This run uses the ASAP7 PDK with modified .lib files. The gates' delay, capacitance and power values were changed, so the results differ from those of the original ASAP7. The other PDK files (.lef, .gds, wire RC) are unchanged.

===== src/rtl/rsbus_frame_generator_pl.sv =====
// Ring-master frame generator: emits the short/long superframe schedule, measures the ring
// round-trip phase and re-aligns returning traffic through a tapped delay line.

package rsbus_pkg;

  typedef struct packed {
    logic       valid;
    logic [1:0] len;
    logic [1:0] pp;
    logic [3:0] did;
    logic [3:0] rid;
  } rbus_ctrl_t;

  typedef struct packed {
    logic       frm_used;
    logic       frm_owned;
    logic       frm_priority;
    logic       frm_len;
    logic [7:0] addr;
    logic [3:0] sid;
    logic [3:0] rid;
    logic       mem_rd;
    logic       mem_wr;
  } rbus_hdr_t;

  typedef struct packed {
    rbus_hdr_t   header;
    logic [15:0] data;
  } rbus_word_t;

endpackage

module rsbus_frame_generator_pl
  import rsbus_pkg::*;
#(
  parameter int unsigned SHORT_LEN = 2,
  parameter int unsigned LONG_LEN  = 9,
  parameter int unsigned DEPTH     = 16,
  parameter int unsigned PRIME_SF  = 2,
  parameter int unsigned TIMEOUT   = 1024,
  parameter int unsigned ERR_LIMIT = 3,
  localparam int unsigned P  = SHORT_LEN + LONG_LEN,
  localparam int unsigned PW = (P > 1) ? $clog2(P) : 1
) (
  input  logic          clk,
  input  logic          rst_n,
  input  logic          i_sof,
  input  rbus_ctrl_t    i_ctrl,
  input  rbus_word_t    i_bus,
  output logic          o_sof,
  output rbus_ctrl_t    o_ctrl,
  output rbus_word_t    o_bus,
  output logic          o_lock,
  output logic [PW-1:0] o_phase,
  output logic          o_timeout
);

  localparam int unsigned DW = (DEPTH > 1) ? $clog2(DEPTH) : 1;
  localparam int unsigned SW = (PRIME_SF > 1) ? $clog2(PRIME_SF) : 1;
  localparam int unsigned TW = $clog2(TIMEOUT + 1);
  localparam int unsigned EW = $clog2(ERR_LIMIT + 1);

  localparam logic [PW-1:0] ShortPh = PW'(SHORT_LEN);
  localparam logic [PW-1:0] LongPh  = PW'(LONG_LEN);
  localparam logic [PW-1:0] LastPh  = PW'(P - 1);

  typedef enum logic [1:0] {StPrime, StMeasure, StLocked} state_e;

  typedef struct packed {
    rbus_ctrl_t ctrl;
    rbus_word_t bus;
  } entry_t;

  function automatic logic [PW-1:0] add_mod(input logic [PW-1:0] a, input logic [PW-1:0] b);
    logic [PW:0] s;
    s = {1'b0, a} + {1'b0, b};
    if (s >= (PW+1)'(P)) s = s - (PW+1)'(P);
    return s[PW-1:0];
  endfunction

  function automatic logic [PW-1:0] tap_of(input logic [PW-1:0] pe);
    logic [PW:0] t;
    t = (PW+1)'(P) - {1'b0, pe};
    return (pe == '0) ? '0 : t[PW-1:0];
  endfunction

  state_e        state_q, state_d;
  logic [PW-1:0] ph_q, ph_d;
  logic [SW-1:0] sf_q, sf_d;
  logic [TW-1:0] tmo_q, tmo_d;
  logic [EW-1:0] err_q, err_d;
  logic [EW:0]   err_inc;
  logic          lock_q, lock_d;
  logic [PW-1:0] phase_q, phase_d;
  logic [PW-1:0] tap_q, tap_d;
  logic          timeout_q, timeout_d;
  logic          sof_q;
  logic          sof_loc, long_loc;
  logic [PW-1:0] pe, exp_long;
  logic          sof_match;

  entry_t        dl_q [DEPTH];
  entry_t        ent;
  logic [DW-1:0] tap_idx;

  rbus_ctrl_t    ctrl_d, ctrl_dp_q;
  rbus_word_t    bus_d, bus_dp_q;
  logic          valid_q, used_q, owned_q, prio_q, len_q;

  assign ph_d     = (ph_q == LastPh) ? '0 : ph_q + 1'b1;
  assign sof_loc  = (ph_q == '0) || (ph_q == ShortPh);
  assign long_loc = (ph_q == ShortPh);

  // A long-frame sof returns SHORT_LEN after the short one, so fold it back onto the short phase.
  assign pe        = i_bus.header.frm_len ? add_mod(ph_q, LongPh) : ph_q;
  assign exp_long  = add_mod(phase_q, ShortPh);
  assign sof_match = i_bus.header.frm_len ? (ph_q == exp_long) : (ph_q == phase_q);
  assign err_inc   = {1'b0, err_q} + 1'b1;

  always_comb begin
    state_d   = state_q;
    sf_d      = sf_q;
    tmo_d     = tmo_q;
    err_d     = err_q;
    lock_d    = lock_q;
    phase_d   = phase_q;
    tap_d     = tap_q;
    timeout_d = 1'b0;
    unique case (state_q)
      StPrime: begin
        lock_d = 1'b0;
        if (ph_q == LastPh) begin
          if (sf_q == SW'(PRIME_SF - 1)) begin
            sf_d    = '0;
            tmo_d   = '0;
            state_d = StMeasure;
          end else begin
            sf_d = sf_q + 1'b1;
          end
        end
      end
      StMeasure: begin
        if (i_sof) begin
          phase_d = pe;
          tap_d   = tap_of(pe);
          err_d   = '0;
          lock_d  = 1'b1;
          state_d = StLocked;
        end else if (tmo_q >= TW'(TIMEOUT - 1)) begin
          timeout_d = 1'b1;
          sf_d      = '0;
          state_d   = StPrime;
        end else begin
          tmo_d = (tmo_q == TW'(TIMEOUT)) ? tmo_q : tmo_q + 1'b1;
        end
      end
      StLocked: begin
        if (i_sof) begin
          if (sof_match) begin
            err_d = '0;
          end else begin
            err_d = err_inc[EW-1:0];
            if (err_inc == (EW+1)'(ERR_LIMIT)) begin
              lock_d  = 1'b0;
              sf_d    = '0;
              state_d = StPrime;
            end
          end
        end
      end
      default: state_d = StPrime;
    endcase
  end

  always_ff @(posedge clk or negedge rst_n) begin
    if (!rst_n) begin
      state_q   <= StPrime;
      ph_q      <= '0;
      sf_q      <= '0;
      tmo_q     <= '0;
      err_q     <= '0;
      lock_q    <= 1'b0;
      phase_q   <= '0;
      tap_q     <= '0;
      timeout_q <= 1'b0;
      sof_q     <= 1'b0;
    end else begin
      state_q   <= state_d;
      ph_q      <= ph_d;
      sf_q      <= sf_d;
      tmo_q     <= tmo_d;
      err_q     <= err_d;
      lock_q    <= lock_d;
      phase_q   <= phase_d;
      tap_q     <= tap_d;
      timeout_q <= timeout_d;
      sof_q     <= sof_loc;
    end
  end

  // Delay line carries no reset; its contents are masked until lock.
  always_ff @(posedge clk) begin
    dl_q[0] <= {i_ctrl, i_bus};
    for (int k = 1; k < DEPTH; k++) dl_q[k] <= dl_q[k-1];
  end

  assign tap_idx = DW'(tap_q);
  assign ent     = dl_q[tap_idx];

  always_comb begin
    ctrl_d = ent.ctrl;
    bus_d  = ent.bus;
    if (!lock_q) begin
      ctrl_d.valid               = 1'b0;
      bus_d.header.frm_used      = 1'b0;
      bus_d.header.frm_owned     = 1'b0;
      bus_d.header.frm_priority  = 1'b0;
      bus_d.header.frm_len       = 1'b0;
    end
    if (sof_loc) bus_d.header.frm_len = long_loc;
  end

  always_ff @(posedge clk) begin
    ctrl_dp_q <= ctrl_d;
    bus_dp_q  <= bus_d;
  end

  always_ff @(posedge clk or negedge rst_n) begin
    if (!rst_n) begin
      valid_q <= 1'b0;
      used_q  <= 1'b0;
      owned_q <= 1'b0;
      prio_q  <= 1'b0;
      len_q   <= 1'b0;
    end else begin
      valid_q <= ctrl_d.valid;
      used_q  <= bus_d.header.frm_used;
      owned_q <= bus_d.header.frm_owned;
      prio_q  <= bus_d.header.frm_priority;
      len_q   <= bus_d.header.frm_len;
    end
  end

  always_comb begin
    o_ctrl                     = ctrl_dp_q;
    o_ctrl.valid               = valid_q;
    o_bus                      = bus_dp_q;
    o_bus.header.frm_used      = used_q;
    o_bus.header.frm_owned     = owned_q;
    o_bus.header.frm_priority  = prio_q;
    o_bus.header.frm_len       = len_q;
  end

  assign o_sof     = sof_q;
  assign o_lock    = lock_q;
  assign o_phase   = phase_q;
  assign o_timeout = timeout_q;

endmodule


===== config.mk =====
export PLATFORM = asap7
export DESIGN_NAME = rsbus_frame_generator_pl
export DESIGN_NICKNAME = d
export VERILOG_FILES = /design/src/rtl/rsbus_frame_generator_pl.sv
export SDC_FILE = /design/constraint.sdc
export NUM_CORES = 1
export LEC_CHECK = 0
export BUFFER_PORTS_ARGS = -buffer_cell BUFx2_ASAP7_75t_R
export CAP_MARGIN = 15
export CORE_MARGIN = 1
export CORE_UTILIZATION = 38
export CORNER = WC
export CTS_BUF_LIST = BUFx16f_ASAP7_75t_R
export DETAILED_ROUTE_END_ITERATION = 16
export GPL_ROUTABILITY_DRIVEN = 0
export PLACE_DENSITY_LB_ADDON = 0.15
export SLEW_MARGIN = 40
export SYNTH_ARGS = -nofsm -noshare
export SYNTH_HDL_FRONTEND = slang
export SYNTH_SLANG_ARGS = --single-unit
export WC_NLDM_LIB_FILES = /design/modified/asap7sc7p5t_AO_RVT_SS_nldm_211120.lib /design/modified/asap7sc7p5t_INVBUF_RVT_SS_nldm_220122.lib /design/modified/asap7sc7p5t_OA_RVT_SS_nldm_211120.lib /design/modified/asap7sc7p5t_SIMPLE_RVT_SS_nldm_211120.lib /design/modified/asap7sc7p5t_SEQ_RVT_SS_nldm_220123.lib

===== constraint.sdc =====
# times in ps, capacitances in fF
create_clock -name clk -period 659 [get_ports clk]
set_clock_uncertainty 15 [all_clocks]
set_input_delay 0 -clock clk [delete_from_list [all_inputs] [get_ports clk]]
set_output_delay 0 -clock clk [all_outputs]
set_load 10 [all_outputs]

===== asap7_excerpts/config.mk =====
# From asap7/config.mk (excerpt)
# A value set with ?= is a default, which the design's own settings replace.
export DONT_USE_CELLS          = *x1p*_ASAP7* *xp*_ASAP7*
export DONT_USE_CELLS          += SDF* ICG*
export IO_PLACER_H             ?= M4
export IO_PLACER_V             ?= M5
export PLACE_DENSITY ?= 0.60
export MIN_ROUTING_LAYER       ?= M2
export MIN_CLK_ROUTING_LAYER   ?= M4
export MAX_ROUTING_LAYER       ?= M7

===== asap7_excerpts/tech.lef =====
# From asap7/lef/asap7_tech_1x_201209.lef (excerpt)
LAYER M1
  TYPE ROUTING ;
  DIRECTION VERTICAL ;
  PITCH 0.036 ;
  WIDTH 0.018 ;
END M1
LAYER M2
  TYPE ROUTING ;
  DIRECTION HORIZONTAL ;
  WIDTH 0.018 ;
  PITCH 0.045 0.036 ;
END M2
LAYER M3
  TYPE ROUTING ;
  DIRECTION VERTICAL ;
  PITCH 0.036 ;
  WIDTH 0.018 ;
END M3
LAYER M4
  TYPE ROUTING ;
  DIRECTION HORIZONTAL ;
  PITCH 0.048 ;
  WIDTH 0.024 ;
END M4
LAYER M5
  TYPE ROUTING ;
  DIRECTION VERTICAL ;
  PITCH 0.048 ;
  WIDTH 0.024 ;
END M5
LAYER M6
  TYPE ROUTING ;
  DIRECTION HORIZONTAL ;
  PITCH 0.064 ;
  WIDTH 0.032 ;
END M6
LAYER M7
  TYPE ROUTING ;
  DIRECTION VERTICAL ;
  PITCH 0.064 ;
  WIDTH 0.032 ;
  TYPE ROUTING ;
  DIRECTION VERTICAL ;
END M7
# From asap7/lef/asap7sc7p5t_28_R_1x_220121a.lef (excerpt)
SITE asap7sc7p5t
  CLASS CORE ;
  SIZE 0.054 BY 0.270 ;
END asap7sc7p5t

===== asap7_excerpts/setRC.tcl =====
# From asap7/setRC.tcl (excerpt)
# Resistance in kohm and capacitance in fF, per um of wire. Final timing uses extracted values instead.
set_layer_rc -layer M2 -resistance 4.62311E-02 -capacitance 1.84542E-01
set_layer_rc -layer M3 -resistance 3.63251E-02 -capacitance 1.53955E-01
set_layer_rc -layer M4 -resistance 2.03083E-02 -capacitance 1.89434E-01
set_layer_rc -layer M5 -resistance 1.93005E-02 -capacitance 1.71593E-01
set_layer_rc -layer M6 -resistance 1.18619E-02 -capacitance 1.76146E-01
set_layer_rc -layer M7 -resistance 1.25311E-02 -capacitance 1.47030E-01
set_wire_rc -signal -resistance 3.23151E-02 -capacitance 1.73323E-01
set_wire_rc -clock -resistance 5.13971E-02 -capacitance 1.44549E-01

===== asap7_excerpts/modified/cells.lib =====
/* modified .lib (not the original values) */
/* Excerpt of the modified library that the flow read. It holds, for a selection of cell families,
   the type with the most total area after synthesis of run 1. It also covers part of the worst
   setup path after synthesis of run 1. Some of that path's arcs have their delay table, with only
   the index points near the path's slews and loads. Of an arc's conditions, only those that set its
   delay on the path are kept. The other tables are samples, cut to their first index points. All
   files have the units and conditions of the first. Other cells, attributes and tables are omitted.
   */
/* /design/modified/asap7sc7p5t_AO_RVT_SS_nldm_211120.lib (modified) */
library (asap7sc7p5t_AO_RVT_SS_nldm_211120) {
  delay_model : table_lookup;
  capacitive_load_unit (1,ff);
  leakage_power_unit : "1pW";
  time_unit : "1ps";
  voltage_unit : "1V";
  input_threshold_pct_fall : 50;
  input_threshold_pct_rise : 50;
  nom_voltage : 0.63;
  output_threshold_pct_fall : 50;
  output_threshold_pct_rise : 50;
  slew_lower_threshold_pct_fall : 10;
  slew_lower_threshold_pct_rise : 10;
  slew_upper_threshold_pct_fall : 90;
  slew_upper_threshold_pct_rise : 90;
  lu_table_template (delay_template_7x7_x1) {
    variable_1 : input_net_transition;
    variable_2 : total_output_net_capacitance;
  }
  cell (AO21x1_ASAP7_75t_R) {
    area : 0.08748;
    leakage_power () {
      value : 1930.64;
    }
    pin (Y) {
      direction : output;
      function : "(A1 * A2) + (B)";
    }
    pin (A1) {
      direction : input;
      capacitance : 0.601972;
    }
    pin (A2) {
      direction : input;
      capacitance : 0.618055;
    }
    pin (B) {
      direction : input;
      capacitance : 0.619095;
    }
  }
  cell (AOI22x1_ASAP7_75t_R) {
    area : 0.1458;
    pin (Y) {
      direction : output;
      function : "(!A1 * !B1) + (!A1 * !B2) + (!A2 * !B1) + (!A2 * !B2)";
      timing () {
        related_pin : "A1";
        timing_sense : negative_unate;
        timing_type : combinational;
        when : "(A2 * !B1 * B2)";
        cell_rise (delay_template_7x7_x1) {
          index_1 ("20, 40");
          index_2 ("2.88, 5.76, 11.52");
          values ( \
            "39.5591, 59.8145, 100.263", \
            "46.6598, 66.8098, 107.39" \
          );
        }
      }
    }
    pin (A1) {
      direction : input;
      capacitance : 1.15556;
    }
    pin (A2) {
      direction : input;
      capacitance : 1.31285;
    }
    pin (B1) {
      direction : input;
      capacitance : 1.05432;
    }
    pin (B2) {
      direction : input;
      capacitance : 1.21487;
    }
  }
}
/* /design/modified/asap7sc7p5t_INVBUF_RVT_SS_nldm_220122.lib (modified) */
library (asap7sc7p5t_INVBUF_RVT_SS_nldm_211120) {
  lu_table_template (delay_template_7x7_x1) {
    variable_1 : input_net_transition;
    variable_2 : total_output_net_capacitance;
  }
  power_lut_template (power_template_7x7_x1) {
    variable_1 : input_transition_time;
    variable_2 : total_output_net_capacitance;
  }
  cell (BUFx2_ASAP7_75t_R) {
    area : 0.0729;
    leakage_power () {
      value : 1489.86;
    }
    pin (Y) {
      direction : output;
      function : "A";
    }
    pin (A) {
      direction : input;
      capacitance : 0.612865;
    }
  }
  cell (BUFx3_ASAP7_75t_R) {
    area : 0.08748;
    pin (Y) {
      direction : output;
      function : "A";
      timing () {
        related_pin : "A";
        timing_sense : positive_unate;
        timing_type : combinational;
        cell_fall (delay_template_7x7_x1) {
          index_1 ("20, 40");
          index_2 ("5.76, 11.52");
          values ( \
            "30.913, 38.8136", \
            "36.4022, 44.2995" \
          );
        }
      }
    }
    pin (A) {
      direction : input;
      capacitance : 0.711125;
    }
  }
  cell (INVx1_ASAP7_75t_R) {
    area : 0.04374;
    leakage_power () {
      value : 742.516;
    }
    pin (Y) {
      direction : output;
      function : "!A";
      timing () {
        related_pin : "A";
        timing_sense : negative_unate;
        timing_type : combinational;
        cell_rise (delay_template_7x7_x1) {
          index_1 ("5, 10");
          index_2 ("0.72, 1.44");
          values ( \
            "11.3271, 16.6706", \
            "13.3443, 18.7246" \
          );
        }
      }
      internal_power () {
        related_pin : "A";
        rise_power (power_template_7x7_x1) {
          index_1 ("5, 10, 20");
          index_2 ("0.72, 1.44");
          values ( \
            "0.084373, 0.0856755", \
            "0.0819611, 0.0838176", \
            "0.0791974, 0.080481" \
          );
        }
      }
    }
    pin (A) {
      direction : input;
      capacitance : 0.636643;
    }
  }
}
/* /design/modified/asap7sc7p5t_OA_RVT_SS_nldm_211120.lib (modified) */
library (asap7sc7p5t_OA_RVT_SS_nldm_211120) {
  lu_table_template (delay_template_7x7_x1) {
    variable_1 : input_net_transition;
    variable_2 : total_output_net_capacitance;
  }
  power_lut_template (power_template_7x7_x1) {
    variable_1 : input_transition_time;
    variable_2 : total_output_net_capacitance;
  }
  cell (OA211x2_ASAP7_75t_R) {
    area : 0.11664;
    leakage_power () {
      value : 1863.12;
    }
    pin (Y) {
      direction : output;
      function : "(A1 * B * C) + (A2 * B * C)";
      internal_power () {
        related_pin : "C";
        when : "(!A1 * A2 * B)";
        rise_power (power_template_7x7_x1) {
          index_1 ("5, 10");
          index_2 ("1.44, 2.88");
          values ( \
            "0.0894065, 0.0917495", \
            "0.0889861, 0.0913359" \
          );
        }
      }
    }
    pin (A1) {
      direction : input;
      capacitance : 0.479669;
    }
    pin (A2) {
      direction : input;
      capacitance : 0.510287;
    }
    pin (B) {
      direction : input;
      capacitance : 0.386839;
    }
    pin (C) {
      direction : input;
      capacitance : 0.397665;
    }
  }
  cell (OA31x2_ASAP7_75t_R) {
    area : 0.2187;
    pin (Y) {
      direction : output;
      function : "(A1 * B1) + (A2 * B1) + (A3 * B1)";
      timing () {
        related_pin : "A1";
        timing_sense : positive_unate;
        timing_type : combinational;
        cell_fall (delay_template_7x7_x1) {
          index_1 ("10, 20, 40, 80");
          index_2 ("1.44, 2.88");
          values ( \
            "36.1452, 41.2387", \
            "38.0148, 43.1002", \
            "41.3445, 46.4254", \
            "46.2727, 51.5674" \
          );
        }
      }
    }
    pin (A1) {
      direction : input;
      capacitance : 0.870419;
    }
    pin (A2) {
      direction : input;
      capacitance : 0.874934;
    }
    pin (A3) {
      direction : input;
      capacitance : 1.06434;
    }
    pin (B1) {
      direction : input;
      capacitance : 0.494127;
    }
  }
}
/* /design/modified/asap7sc7p5t_SIMPLE_RVT_SS_nldm_211120.lib (modified) */
library (asap7sc7p5t_SIMPLE_RVT_SS_nldm_211120) {
  lu_table_template (delay_template_7x7_x1) {
    variable_1 : input_net_transition;
    variable_2 : total_output_net_capacitance;
  }
  cell (AND2x4_ASAP7_75t_R) {
    area : 0.1458;
    pin (Y) {
      direction : output;
      function : "(A * B)";
      timing () {
        related_pin : "B";
        timing_sense : positive_unate;
        timing_type : combinational;
        cell_rise (delay_template_7x7_x1) {
          index_1 ("10, 20, 40");
          index_2 ("2.88, 5.76, 11.52");
          values ( \
            "21.562, 25.8345, 33.4045", \
            "24.0979, 28.3567, 35.9336", \
            "28.7801, 33.0306, 40.6" \
          );
        }
      }
    }
    pin (A) {
      direction : input;
      capacitance : 0.838475;
    }
    pin (B) {
      direction : input;
      capacitance : 0.805088;
    }
  }
  cell (AND3x1_ASAP7_75t_R) {
    area : 0.08748;
    leakage_power () {
      value : 1447.49;
    }
    pin (Y) {
      direction : output;
      function : "(A * B * C)";
    }
    pin (A) {
      direction : input;
      capacitance : 0.482828;
    }
    pin (B) {
      direction : input;
      capacitance : 0.449797;
    }
    pin (C) {
      direction : input;
      capacitance : 0.449102;
    }
  }
  cell (NAND2x1_ASAP7_75t_R) {
    area : 0.08748;
    leakage_power () {
      value : 1336.07;
    }
    pin (Y) {
      direction : output;
      function : "(!A) + (!B)";
      timing () {
        related_pin : "A";
        timing_sense : negative_unate;
        timing_type : combinational;
        cell_rise (delay_template_7x7_x1) {
          index_1 ("5, 10");
          index_2 ("0.72, 1.44");
          values ( \
            "12.9827, 17.0994", \
            "14.4088, 18.5608" \
          );
        }
      }
    }
    pin (A) {
      direction : input;
      capacitance : 0.906401;
    }
    pin (B) {
      direction : input;
      capacitance : 0.905955;
    }
  }
  cell (NOR2x1_ASAP7_75t_R) {
    area : 0.08748;
    leakage_power () {
      value : 1568.93;
    }
    pin (Y) {
      direction : output;
      function : "(!A * !B)";
      timing () {
        related_pin : "A";
        timing_sense : negative_unate;
        timing_type : combinational;
        cell_rise (delay_template_7x7_x1) {
          index_1 ("5, 10");
          index_2 ("0.72, 1.44");
          values ( \
            "14.9208, 19.8964", \
            "16.6672, 21.6797" \
          );
        }
      }
    }
    pin (A) {
      direction : input;
      capacitance : 0.846185;
    }
    pin (B) {
      direction : input;
      capacitance : 0.860089;
    }
  }
  cell (OR3x1_ASAP7_75t_R) {
    area : 0.08748;
    leakage_power () {
      value : 1105.6;
    }
    pin (Y) {
      direction : output;
      function : "(A) + (B) + (C)";
    }
    pin (A) {
      direction : input;
      capacitance : 0.587622;
    }
    pin (B) {
      direction : input;
      capacitance : 0.546666;
    }
    pin (C) {
      direction : input;
      capacitance : 0.547224;
    }
  }
  cell (OR4x1_ASAP7_75t_R) {
    area : 0.10206;
    pin (Y) {
      direction : output;
      function : "(A) + (B) + (C) + (D)";
      timing () {
        related_pin : "D";
        timing_sense : positive_unate;
        timing_type : combinational;
        cell_fall (delay_template_7x7_x1) {
          index_1 ("20, 40, 80, 160");
          index_2 ("0.72, 1.44, 2.88");
          values ( \
            "75.2283, 83.1889, 95.9087", \
            "79.2437, 87.2135, 99.9234", \
            "86.1511, 94.2225, 106.979", \
            "94.7817, 103.263, 116.589" \
          );
        }
      }
    }
    pin (A) {
      direction : input;
      capacitance : 0.592767;
    }
    pin (B) {
      direction : input;
      capacitance : 0.545572;
    }
    pin (C) {
      direction : input;
      capacitance : 0.541263;
    }
    pin (D) {
      direction : input;
      capacitance : 0.561692;
    }
  }
  cell (TIEHIx1_ASAP7_75t_R) {
    area : 0.04374;
    leakage_power () {
      value : 1.23009;
    }
    pin (H) {
      direction : output;
      function : "1";
    }
  }
  cell (XNOR2x2_ASAP7_75t_R) {
    area : 0.16038;
    leakage_power () {
      value : 3607.96;
    }
    pin (Y) {
      direction : output;
      function : "(A * B) + (!A * !B)";
    }
    pin (A) {
      direction : input;
      capacitance : 0.766862;
    }
    pin (B) {
      direction : input;
      capacitance : 0.729972;
    }
  }
  cell (XOR2x1_ASAP7_75t_R) {
    area : 0.17496;
    pin (Y) {
      direction : output;
      function : "(A * !B) + (!A * B)";
      timing () {
        related_pin : "B";
        timing_sense : positive_unate;
        timing_type : combinational;
        when : "!A";
        cell_rise (delay_template_7x7_x1) {
          index_1 ("40, 80");
          index_2 ("0.72, 1.44, 2.88");
          values ( \
            "43.9195, 49.6661, 60.9312", \
            "53.73, 59.5736, 70.6417" \
          );
        }
      }
    }
    pin (A) {
      direction : input;
      capacitance : 1.19644;
    }
    pin (B) {
      direction : input;
      capacitance : 1.20298;
    }
  }
}
/* /design/modified/asap7sc7p5t_SEQ_RVT_SS_nldm_220123.lib (modified) */
library (asap7sc7p5t_SEQ_RVT_SS_nldm_220123) {
  lu_table_template (delay_template_7x7) {
    variable_1 : input_net_transition;
    variable_2 : total_output_net_capacitance;
  }
  power_lut_template (passive_power_template_7x1) {
    variable_1 : input_transition_time;
  }
  cell (DFFASRHQNx1_ASAP7_75t_R) {
    area : 0.37908;
    pin (QN) {
      direction : output;
      function : "IQN";
      timing () {
        related_pin : "CLK";
        timing_sense : non_unate;
        timing_type : rising_edge;
        cell_fall (delay_template_7x7) {
          index_1 ("5, 10");
          index_2 ("2.88, 5.76, 11.52");
          values ( \
            "112.206, 134.4, 169.679", \
            "114.21, 136.389, 171.707" \
          );
        }
      }
    }
    pin (CLK) {
      direction : input;
      capacitance : 0.442662;
    }
    pin (D) {
      direction : input;
      capacitance : 0.538367;
    }
    pin (RESETN) {
      direction : input;
      capacitance : 0.718106;
    }
    pin (SETN) {
      direction : input;
      capacitance : 1.04694;
    }
    ff (IQN,IQNN) {
      clear : "!SETN";
      clocked_on : "CLK";
      next_state : "!D";
      preset : "!RESETN";
    }
  }
  cell (DFFHQNx1_ASAP7_75t_R) {
    area : 0.2916;
    leakage_power () {
      value : 2990.83;
    }
    pin (QN) {
      direction : output;
      function : "IQN";
    }
    pin (CLK) {
      direction : input;
      capacitance : 0.455571;
      internal_power () {
        when : "(!D * !QN)";
        fall_power (passive_power_template_7x1) {
          index_1 ("5, 10, 20");
          values ( \
            "0.469354, 0.467167, 0.462906" \
          );
        }
      }
    }
    pin (D) {
      direction : input;
      capacitance : 0.535221;
    }
    ff (IQN,IQNN) {
      clocked_on : "CLK";
      next_state : "!D";
    }
  }
}

The following results are with the modified .lib, not the original.
## Word-level counts from Yosys, hierarchy flattened

Memories as Yosys holds them, arrays and structs flattened.
Cells that the tools add are included.
Widths: inputs -> output; s select.

| cells by class | value |
|---|---|
| muxes and demuxes | 40 |
| equal/unequal tests | 19 |
| order comparisons | 3 |
| $add $sub $neg | 9 |
| reductions and logical operators | 13 |

Operators by type and width:

| cell | number |
|---|---|
| $mux 11 | 5 |
| $mux 4 | 6 |
| $pmux 11 s2 | 1 |
| $mux 2 | 10 |
| $ne 2x2->1 const B | 10 |
| $mux 1 | 14 |
| $reduce_and 6->1 | 2 |
| $add 11x1->11 const B | 1 |
| $eq 11x11->1 const B | 1 |
| $ge 11x10->1 const B | 1 |
| $ge 5x4->1 const B | 2 |
| $eq 4x4->1 | 2 |
| $logic_not 4->1 | 2 |
| $sub 4x4->4 const B | 2 |
| $reduce_and 7->1 | 1 |
| $pmux 1 s3 | 2 |
| $pmux 2 s3 | 1 |
| $add 4x2->5 const B | 1 |
| $add 4x4->5 const B | 1 |
| $reduce_and 5->1 | 1 |
| $add 4x1->4 const B | 1 |
| $eq 4x2->1 const B | 1 |
| $eq 4x4->1 const B | 1 |
| $pmux 2 s2 | 1 |
| 13 further kinds | 14 |

| word-level totals | value |
|---|---|
| bits of input ports | 54 |
| register bits | 82 |
| output and inout bits | 58 |
| logic and storage cells | 110 |
| bits in writable memories | 816 |
| memories kept | 1 |

Memories:

| name | depth | width | read ports | clocked after Yosys merged registers in | write ports | RTL line | text |
|---|---|---|---|---|---|---|---|
| dl_q | 16 | 51 | 16 | 0 | 16 | 102 | `entry_t dl_q [DEPTH];` |

## Longest topological paths before layout

Gate-level depths: netlist of run 1.

| depth | value |
|---|---|
| word-level depth | 8 |
| mapped depth | 8 |

## Worst setup path after synthesis of run 1

No wires, ideal clock.

| timing path | value |
|---|---|
| path type | register to register |
| start point | register tmo_q[0] |
| end point | register tmo_q[7] |
| path buffers | 1 |
| cell stages (with the launch flop) | 8 |
| data arrival time | 498.7 ps |
| path slack | 110.1 ps |
| setup time | 35.2 ps |
| period minus slack after synthesis | 548.9 ps |
| cell sequence | DFFASRHQNx1 -> OR4x1 -> BUFx3 -> OA31x2 -> AOI22x1 -> OR5x1 -> XOR2x1 -> AND2x4 |

| on the way | value |
|---|---|
| cells in the longest elaborated chain, start to end | 5 |
| elaborated cells on any way between the ends | 10 |
| those cells by class | add/sub: 1; order compare: 1; eq/ne: 3; mux: 4; reduce/logical: 1 |

RTL lines:

| what | RTL line | text |
|---|---|---|
| start, declared | 90 | `logic [TW-1:0] tmo_q, tmo_d;` |
| start signal, assigned | 191 | `tmo_q <= tmo_d;` |
| $add 11x1->11 | 154 | `tmo_d = (tmo_q == TW'(TIMEOUT)) ? tmo_q : tmo_q + 1'b1;` |
| $mux 11 | 154 |  |
| $mux 11 | 149 | `end else if (tmo_q >= TW'(TIMEOUT - 1)) begin` |
| $mux 11 | 143 | `if (i_sof) begin` |
| $pmux 11 s2 | 129 | `unique case (state_q)` |

Parallel ways exist; a longest one is shown, timed or not. The select of a mux whose other input is x is not followed.
A chain may end at the register's enable or synchronous reset.

## Cells and area after synthesis of run 1, for the excerpt's cell types

Cells by type:

| cell type | number | total area (um2) |
|---|---|---|
| DFFHQNx1 | 862 | 251.359 |
| OA211x2 | 368 | 42.924 |
| INVx1 | 839 | 36.698 |
| NAND2x1 | 371 | 32.455 |
| AO21x1 | 197 | 17.234 |
| DFFASRHQNx1 | 35 | 13.268 |
| BUFx2 | 178 | 12.976 |
| OR3x1 | 123 | 10.760 |
| AND3x1 | 72 | 6.299 |
| NOR2x1 | 53 | 4.636 |
| OR4x1 | 5 | 0.510 |
| XNOR2x2 | 3 | 0.481 |
| XOR2x1 | 2 | 0.350 |
| AOI22x1 | 2 | 0.292 |
| BUFx3 | 3 | 0.262 |
| OA31x2 | 1 | 0.219 |
| AND2x4 | 1 | 0.146 |
| TIEHIx1 | 1 | 0.044 |
| types not in the excerpt (16) | 107 | 11.343 |
| total | 3223 | 442.255 |

## Cell delays on the worst setup path before layout of run 1

No wires, ideal clock.

| start of the path | value |
|---|---|
| path type | register to register |
| clock arrival at the launching flip-flop | 0.0 ps |

Arcs:

| cell type | arc | transitions | input slew (ps) | load (fF) | arc delay (ps) |
|---|---|---|---|---|---|
| DFFASRHQNx1 | CLK -> QN | rise -> fall | 0.0 | 4.14 | 119.9 |
| OR4x1 | D -> Y | fall -> fall | 77.6 | 0.71 | 85.6 |
| BUFx3 | A -> Y | fall -> fall | 29.2 | 5.92 | 33.7 |
| OA31x2 | A1 -> Y | fall -> fall | 21.4 | 2.16 | 40.8 |
| AOI22x1 | A1 -> Y | fall -> rise | 23.2 | 6.30 | 64.7 |
| OR5x1 | E -> Y | rise -> rise | 119.0 | 1.65 | 84.4 |
| XOR2x1 | B -> Y | rise -> rise | 41.4 | 0.80 | 44.9 |
| AND2x4 | B -> Y | rise -> rise | 37.2 | 0.54 | 24.7 |

| at the end point | value |
|---|---|
| data arrival time | 498.7 ps |
| required time | 608.8 ps |
| path slack | 110.1 ps |

The following results are with the modified .lib, not the original.
==> summary.txt, run 1 <==
data required time at the worst endpoint = 725 ps
die area = 1304 sq um
fillcell total = 5586
largest family of logic cells by synthesized area = compound AO/OA/AOI/OAI gates
wirelength, routed = 7291 um
Ant. Diodes = 0
Net count, final = 3684
Worst R2R Start = tap_idx[0]$_DFFE_PN0P_
DR vias = 25606
failing checks = max-slew violations
CTS HTree Levels = 2
post-synthesis cell type count = 34
count of final setup violators = 0
slowest stage cell, crit path = DFFASRHQNx1
Synth Cell Area = 442.3 sq um
Worst Max-Slew Pin Slew = 421.8 ps
Clock Latency Late Sink = 94 ps
IO Pins = 112
largest net degree at the start of global routing = 254
post-CTS sizing = 0
reg2reg end = o_bus[0]$_DFF_P_
#FFs+latches synth = 897
Chip Width = 36.11 um
WL M2 = 3139 um
Finished Cell Area = 499.3 sq um
drc violations = 0
XOR/XNOR Fraction of Synth Area = 0.003363
maximum vdd drop = 0.003326 V
area of the multi-input gates = 127.4 sq um
post-synthesis adder-cell area fraction = 0
Pre-antenna DRT Iters = 4
worst-path fanout max = 128
vias in the first global route = 24741
Yosys top cell area share = 0.5684
critical path capture point type = flop
detailed placement HPWL = 4013 um
sequential cell area = 264.6 sq um
GR Util All Layers = 0.06746
DR top layer = M5
setup TNS = 0 ps
Pleak = 5091 nW
synth-to-layout area growth = 12.90%
CP arrival = 689 ps
post-CTS setup buffer count = 0
Power Dens Cells = 7289 nW/um^2
PortBufs = 111
Synth Instances = 3223
Hold Path Class = input port to async pin
overflow left after global routing = 0
cell taking the most area after synthesis = DFFHQNx1
TritonCTS clock tree = done
Site Rows = 126
unrepaired setup endpoints after global routing = false
Final Hold Fails = 0
MaxCap Viol Count = 0
status = complete, but fails checks
CP Launch Type = flop
TritonCTS Sinks = 897
part of the cycle the worst path needs = 0.9457
top area cells in the synthesized netlist = DFFHQNx1, OA211x2, INVx1, NAND2x1, AO21x1
max incr delay on CP = 115 ps
Root Driver = BUFx16f
CP most frequent cell = AO21x1
Synth Warn # = 1
FMAX = 1.605 GHz
flop2flop setup slack = 36 ps
CORE AREA = 1159 sq um
via/cell ratio = 6.437
simple-gate portion of the synthesized area = 0.1282
ratio of cells with drive above 1 in the final layout = 0.2810
Num CTS Buffers = 44
clock buffer depth = 3
Compound-Gate Fraction of Synth Area = 0.1566
placed inst area = 452.8 sq um
first-pass GRT wire length = 11730 um
Avg WL per Cell = 1.833 um
Reg clk slew, reported paths = 20 ps
wire length on M3 = 3635 um
die height = 36.11 um
Final Slew Violations = 68
violation count after the first detailed-route iteration = 645
register area share after synthesis = 0.5984
crit-path cells = BUFx5 -> BUFx10 -> NOR2x1 -> AO21x1 -> AO21x1 -> AO21x1 -> AO21x1
Relative slew margins = -0.3181
routed wl M4 = 334 um
R2R cell count = 7
Starting Density = 0.3815
Syn Area/Cell = 0.1372 sq um
Final ANT Viol Nets = 0
Setup CP Type = flop to flop
Final Critical Period = 623.2 ps
critical path: cells and delay by family (launching register included):
kind,cells,cell delay [ps]
simple gates,1,80
flops,1,115
buf+inv,2,106
compound gates,4,162
cell families (layout without fill, tap and decap cells):
family,count (synthesis),after routing
XOR/XNOR,9,9
flip-flops,897,897
AND/OR/NAND/NOR,644,644
AO/OA/AOI/OAI,648,648
buffers and inverters,1024,1429
other,1,35
repair_timing:
action | CTS | global route
hold buffers | 365 | 1
endpoints found under the setup margin | 0 | 0
hold endpoints to repair | 98 | 34
layer usage:
layer / global-route usage / up-vias
M1: - / 10700
M2: 0.1545 / 14027
M3: 0.1459 / 732
M4: 0.01160 / 147
M5: 0.01461 / 0
M6: 0 / 0
M7: 0 / -
state kept, by name (all words and copies together) (netlist names):
name	flops
tap_idx	3
dl_q	816
tmo_q	11
o_bus	34
ph_q	4
used_q	1
o_lock	1
sf_q	1
len_q	1
prio_q	1
o_phase	4
state_q	2
owned_q	1
valid_q	1
o_sof	1
o_timeout	1
err_q	2
o_ctrl	12
worst max path at each step:
| stage | from | endpoint | slack (ps) | cells after the start |
|---|---|---|---|---|
| global placement | tmo_q[4]$_DFFE_PN0P_ | tmo_q[7]$_DFFE_PN0P_ | 104 | 6 |
| finish | tap_idx[0]$_DFFE_PN0P_ | o_bus[0]$_DFF_P_ | 36 | 7 |
| floorplan | tmo_q[0]$_DFFE_PN0P_ | tmo_q[7]$_DFFE_PN0P_ | 110 | 7 |
| CTS | tmo_q[4]$_DFFE_PN0P_ | tmo_q[7]$_DFFE_PN0P_ | 89 | 6 |
| global route | tmo_q[4]$_DFFE_PN0P_ | tmo_q[7]$_DFFE_PN0P_ | 71 | 6 |
| detailed placement | tmo_q[4]$_DFFE_PN0P_ | tmo_q[7]$_DFFE_PN0P_ | 97 | 6 |
cells in the mapped netlist, drive strengths merged:
cell type and instances:
DFFHQN 862, INV 843, NAND2 371, OA211 368, AO21 197, BUF 181
OR3 124, AND3 72, OA21 60, NOR2 53, DFFASRHQN 35, AND2 8
AOI21 8, OAI21 7, OR4 6, XOR2 5, AND4 4, XNOR2 4
AO221 3, OR2 3, AO22 2, AOI22 2, OR5 2, AND5 1
OA31 1, TIEHI 1
power by group:
| group | switching (W) | internal, W | total [W] |
|---|---|---|---|
| sequential | 0.0000600 | 0.00142 | 0.00148 |
| combinational | 0.000844 | 0.000544 | 0.00139 |
| clock | 0.000434 | 0.000335 | 0.000769 |
| total | 0.00134 | 0.00230 | 0.00364 |
cell type report:
class,count,share of cell area
tie,35,0.003066
timing repair buffer,508,0.08500
sequential,897,0.5300
clock inverter,32,0.004438
multi-input combinational,1301,0.2552
clock buffer,46,0.02955
tap,316,0.01845
inverter,843,0.07432
per-stage QoR:
| step | total power, W | utilization | cells | hold slack [ps] | setup slack, ps |
|---|---|---|---|---|---|
| after floorplan | 0.002661 | - | 3257 | -45.51 | 110.1 |
| after global placement | 0.002836 | 0.3895 | 3524 | -12.40 | 103.7 |
| after detailed placement | 0.002855 | 0.3906 | 3527 | -12.30 | 96.84 |
| after CTS | 0.003646 | 0.4282 | 3970 | 0.1241 | 88.55 |
| after global routing | 0.003786 | 0.4307 | 3978 | 7.000 | 71.04 |
| final | 0.003640 | 0.4307 | 3978 | 7.486 | 35.80 |
cells in the final DEF (no fill, tap or decap), types with 4 or more instances in the layout:
| cell type | count |
|---|---|
| OAI21x1 | 7 |
| BUFx6f | 4 |
| INVx4 | 7 |
| INVx2 | 12 |
| AND2x2 | 7 |
| TIEHIx1 | 35 |
| BUFx3 | 4 |
| INVx1 | 848 |
| BUFx24 | 10 |
| DFFHQNx1 | 862 |
| INVx3 | 6 |
| BUFx16f | 48 |
| DFFASRHQNx1 | 35 |
| AOI21x1 | 8 |
| NAND2x1 | 371 |
| NOR2x1 | 53 |
| OA211x2 | 368 |
| AO21x1 | 197 |
| OR4x1 | 5 |
| AND3x1 | 72 |
| BUFx10 | 6 |
| OA21x2 | 60 |
| BUFx2 | 479 |
| OR3x1 | 123 |
| AND4x1 | 4 |
No activity file was read; power rests on OpenSTA's default activity.
==> run 2, diff against run 1 <==
==> constraint.sdc (replaced) <==
# times in ps, capacitances in fF
create_clock -name clk -period 775 [get_ports clk]
set_clock_uncertainty 15 [all_clocks]
set_input_delay 0 -clock clk [delete_from_list [all_inputs] [get_ports clk]]
set_output_delay 0 -clock clk [all_outputs]
set_load 10 [all_outputs]
The following results are with the modified .lib, not the original.
==> summary.txt, run 2 (synthesis gave the netlist of run 1 again) <==
CTS HTree Levels = 2
most common cell after layout, fill and taps aside = DFFHQNx1
ratio of cells with drive above 1 in the final layout = 0.2827
MaxCap Viol Count = 0
PortBufs = 111
worst-path fanout max = 10
combinational cell fraction of total power = 0.386
Relative slew margins = 0.4426
FMAX = 1.662 GHz
CP arrival = 653 ps
synth-to-layout area growth = 13.55%
most frequent cells in the layout = DFFHQNx1, INVx1, BUFx2
number of flip-flops in the largest register = 816
clock share of power = 0.211
post-CTS setup buffer count = 0
Pre-antenna DRT Iters = 5
critical path capture point type = flop
fillcell total = 5490
Hold Path Class = input port to async pin
Site Rows = 126
CP Launch Type = flop
count of final setup violators = 0
post-CTS sizing = 0
Setup CP Type = flop to flop
P_int = 0.001972 W
part of the cycle the worst path needs = 0.7762
GR Util All Layers = 0.06949
Final Hold Fails = 0
final worst slack = 173.4 ps
Worst Max-Slew Pin Slew = 178.4 ps
sw frac = 0.3682
Final Critical Period = 601.6 ps
setup TNS = 0 ps
DR vias = 25677
Ant. Diodes = 0
Finished Layout Cells = 3991
die height = 36.11 um
Chip Width = 36.11 um
first-pass GRT wire length = 12080 um
placed inst area = 456.9 sq um
status = completed
Reg clk slew, reported paths = 22 ps
wire length on M3 = 3769 um
maximum vdd drop = 0.002335 V
Placement Setup Slack = 178.6 ps
violation count after the first detailed-route iteration = 645
largest net degree at the start of global routing = 118
sequential share of power = 0.403
vias in the first global route = 25111
via/cell ratio = 6.434
TritonCTS Sinks = 897
drc violations = 0
Final ANT Viol Nets = 0
largest register by flop count = dl_q
Placed Cells = 3540
Final Slew Violations = 0
wirelength, routed = 7502 um
TritonCTS clock tree = done
IO Pins = 112
unrepaired setup endpoints after global routing = false
Clock Latency Late Sink = 98 ps
flop2flop setup slack = 173 ps
Finished Cell Area = 502.2 sq um
NetSw = 0.001153 W
die area = 1304 sq um
WL M2 = 3215 um
routed wl M4 = 342 um
Root Driver = BUFx16f
detailed placement HPWL = 4355 um
overflow left after global routing = 0
Num CTS Buffers = 44
clock buffer depth = 3
data required time at the worst endpoint = 827 ps
Avg WL per Cell = 1.880 um
Starting Density = 0.3815
Pleak = 5130 nW
Power Dens Cells = 6233 nW/um^2
CORE AREA = 1159 sq um
# hold bufs at CTS = 367
Net count, final = 3693
==> run 2: final cells by class <==
cell class	count	area, sq um	share of cell area
Clock buffer	46	14.76	0.02938
Clock inverter	36	2.887	0.005749
Inverter	843	37.11	0.07389
Multi-Input combinational cell	1301	127.4	0.2537
Sequential cell	897	264.6	0.5270
Tap cell	316	9.215	0.01835
Tie cell	35	1.531	0.003049
Timing Repair Buffer	517	44.64	0.08890
==> run 2: path summary, 6_finish.rpt <==
kind                                      startpoint                     end  depth (start not counted)
worst min register to register    dl_q[7][3]$_DFF_P_      dl_q[8][3]$_DFF_P_                          1
worst max register to register  tmo_q[0]$_DFFE_PN0P_    tmo_q[7]$_DFFE_PN0P_                          6
min in group clk                           i_ctrl[2]     dl_q[0][40]$_DFF_P_                          7
worst min-delay path                           rst_n  tap_idx[0]$_DFFE_PN0P_                          7
max in group asynchronous                      rst_n    tmo_q[4]$_DFFE_PN0P_                          8
worst max-delay path            tmo_q[0]$_DFFE_PN0P_    tmo_q[7]$_DFFE_PN0P_                          6
==> run 2: metrics by stage <==
stage	hold slack (ps)	power, W	util
after floorplan	-45.51	0.002263	-
after global placement	-12.36	0.002410	0.3888
after detailed placement	-12.30	0.002478	0.3941
after CTS	0.3589	0.003155	0.4324
after global routing	4.353	0.003256	0.4332
final	4.856	0.003130	0.4332
==> run 2: power by group through the flow <==
stage          clock network [W]  logic, W  registers, W
2_1_floorplan                  0  0.000990       0.00127
3_5_place_dp                   0   0.00119       0.00129
4_1_cts                 0.000676   0.00122       0.00126
6_report                0.000660   0.00121       0.00126
3_3_place_gp                   0   0.00112       0.00129
5_1_grt                 0.000706   0.00128       0.00127
==> run 2: layer usage <==
metal / GRT usage / part of all wire / vias up
M1: - / - / 10723
M4: 0.01391 / 0.046 / 145
M2: 0.1597 / 0.43 / 14077
M3: 0.1501 / 0.50 / 732
M7: 0 / 0 / -
M6: 0 / 0 / 0
M5: 0.01279 / 0.023 / 0
==> run 2: worst max-delay path, stage by stage (launching register included) <==
cell	delay, ps
DFFASRHQNx1	131
OR4x1	135
OA31x2	52
AOI22x1	72
OR5x1	92
XOR2x1	47
AND2x4	26
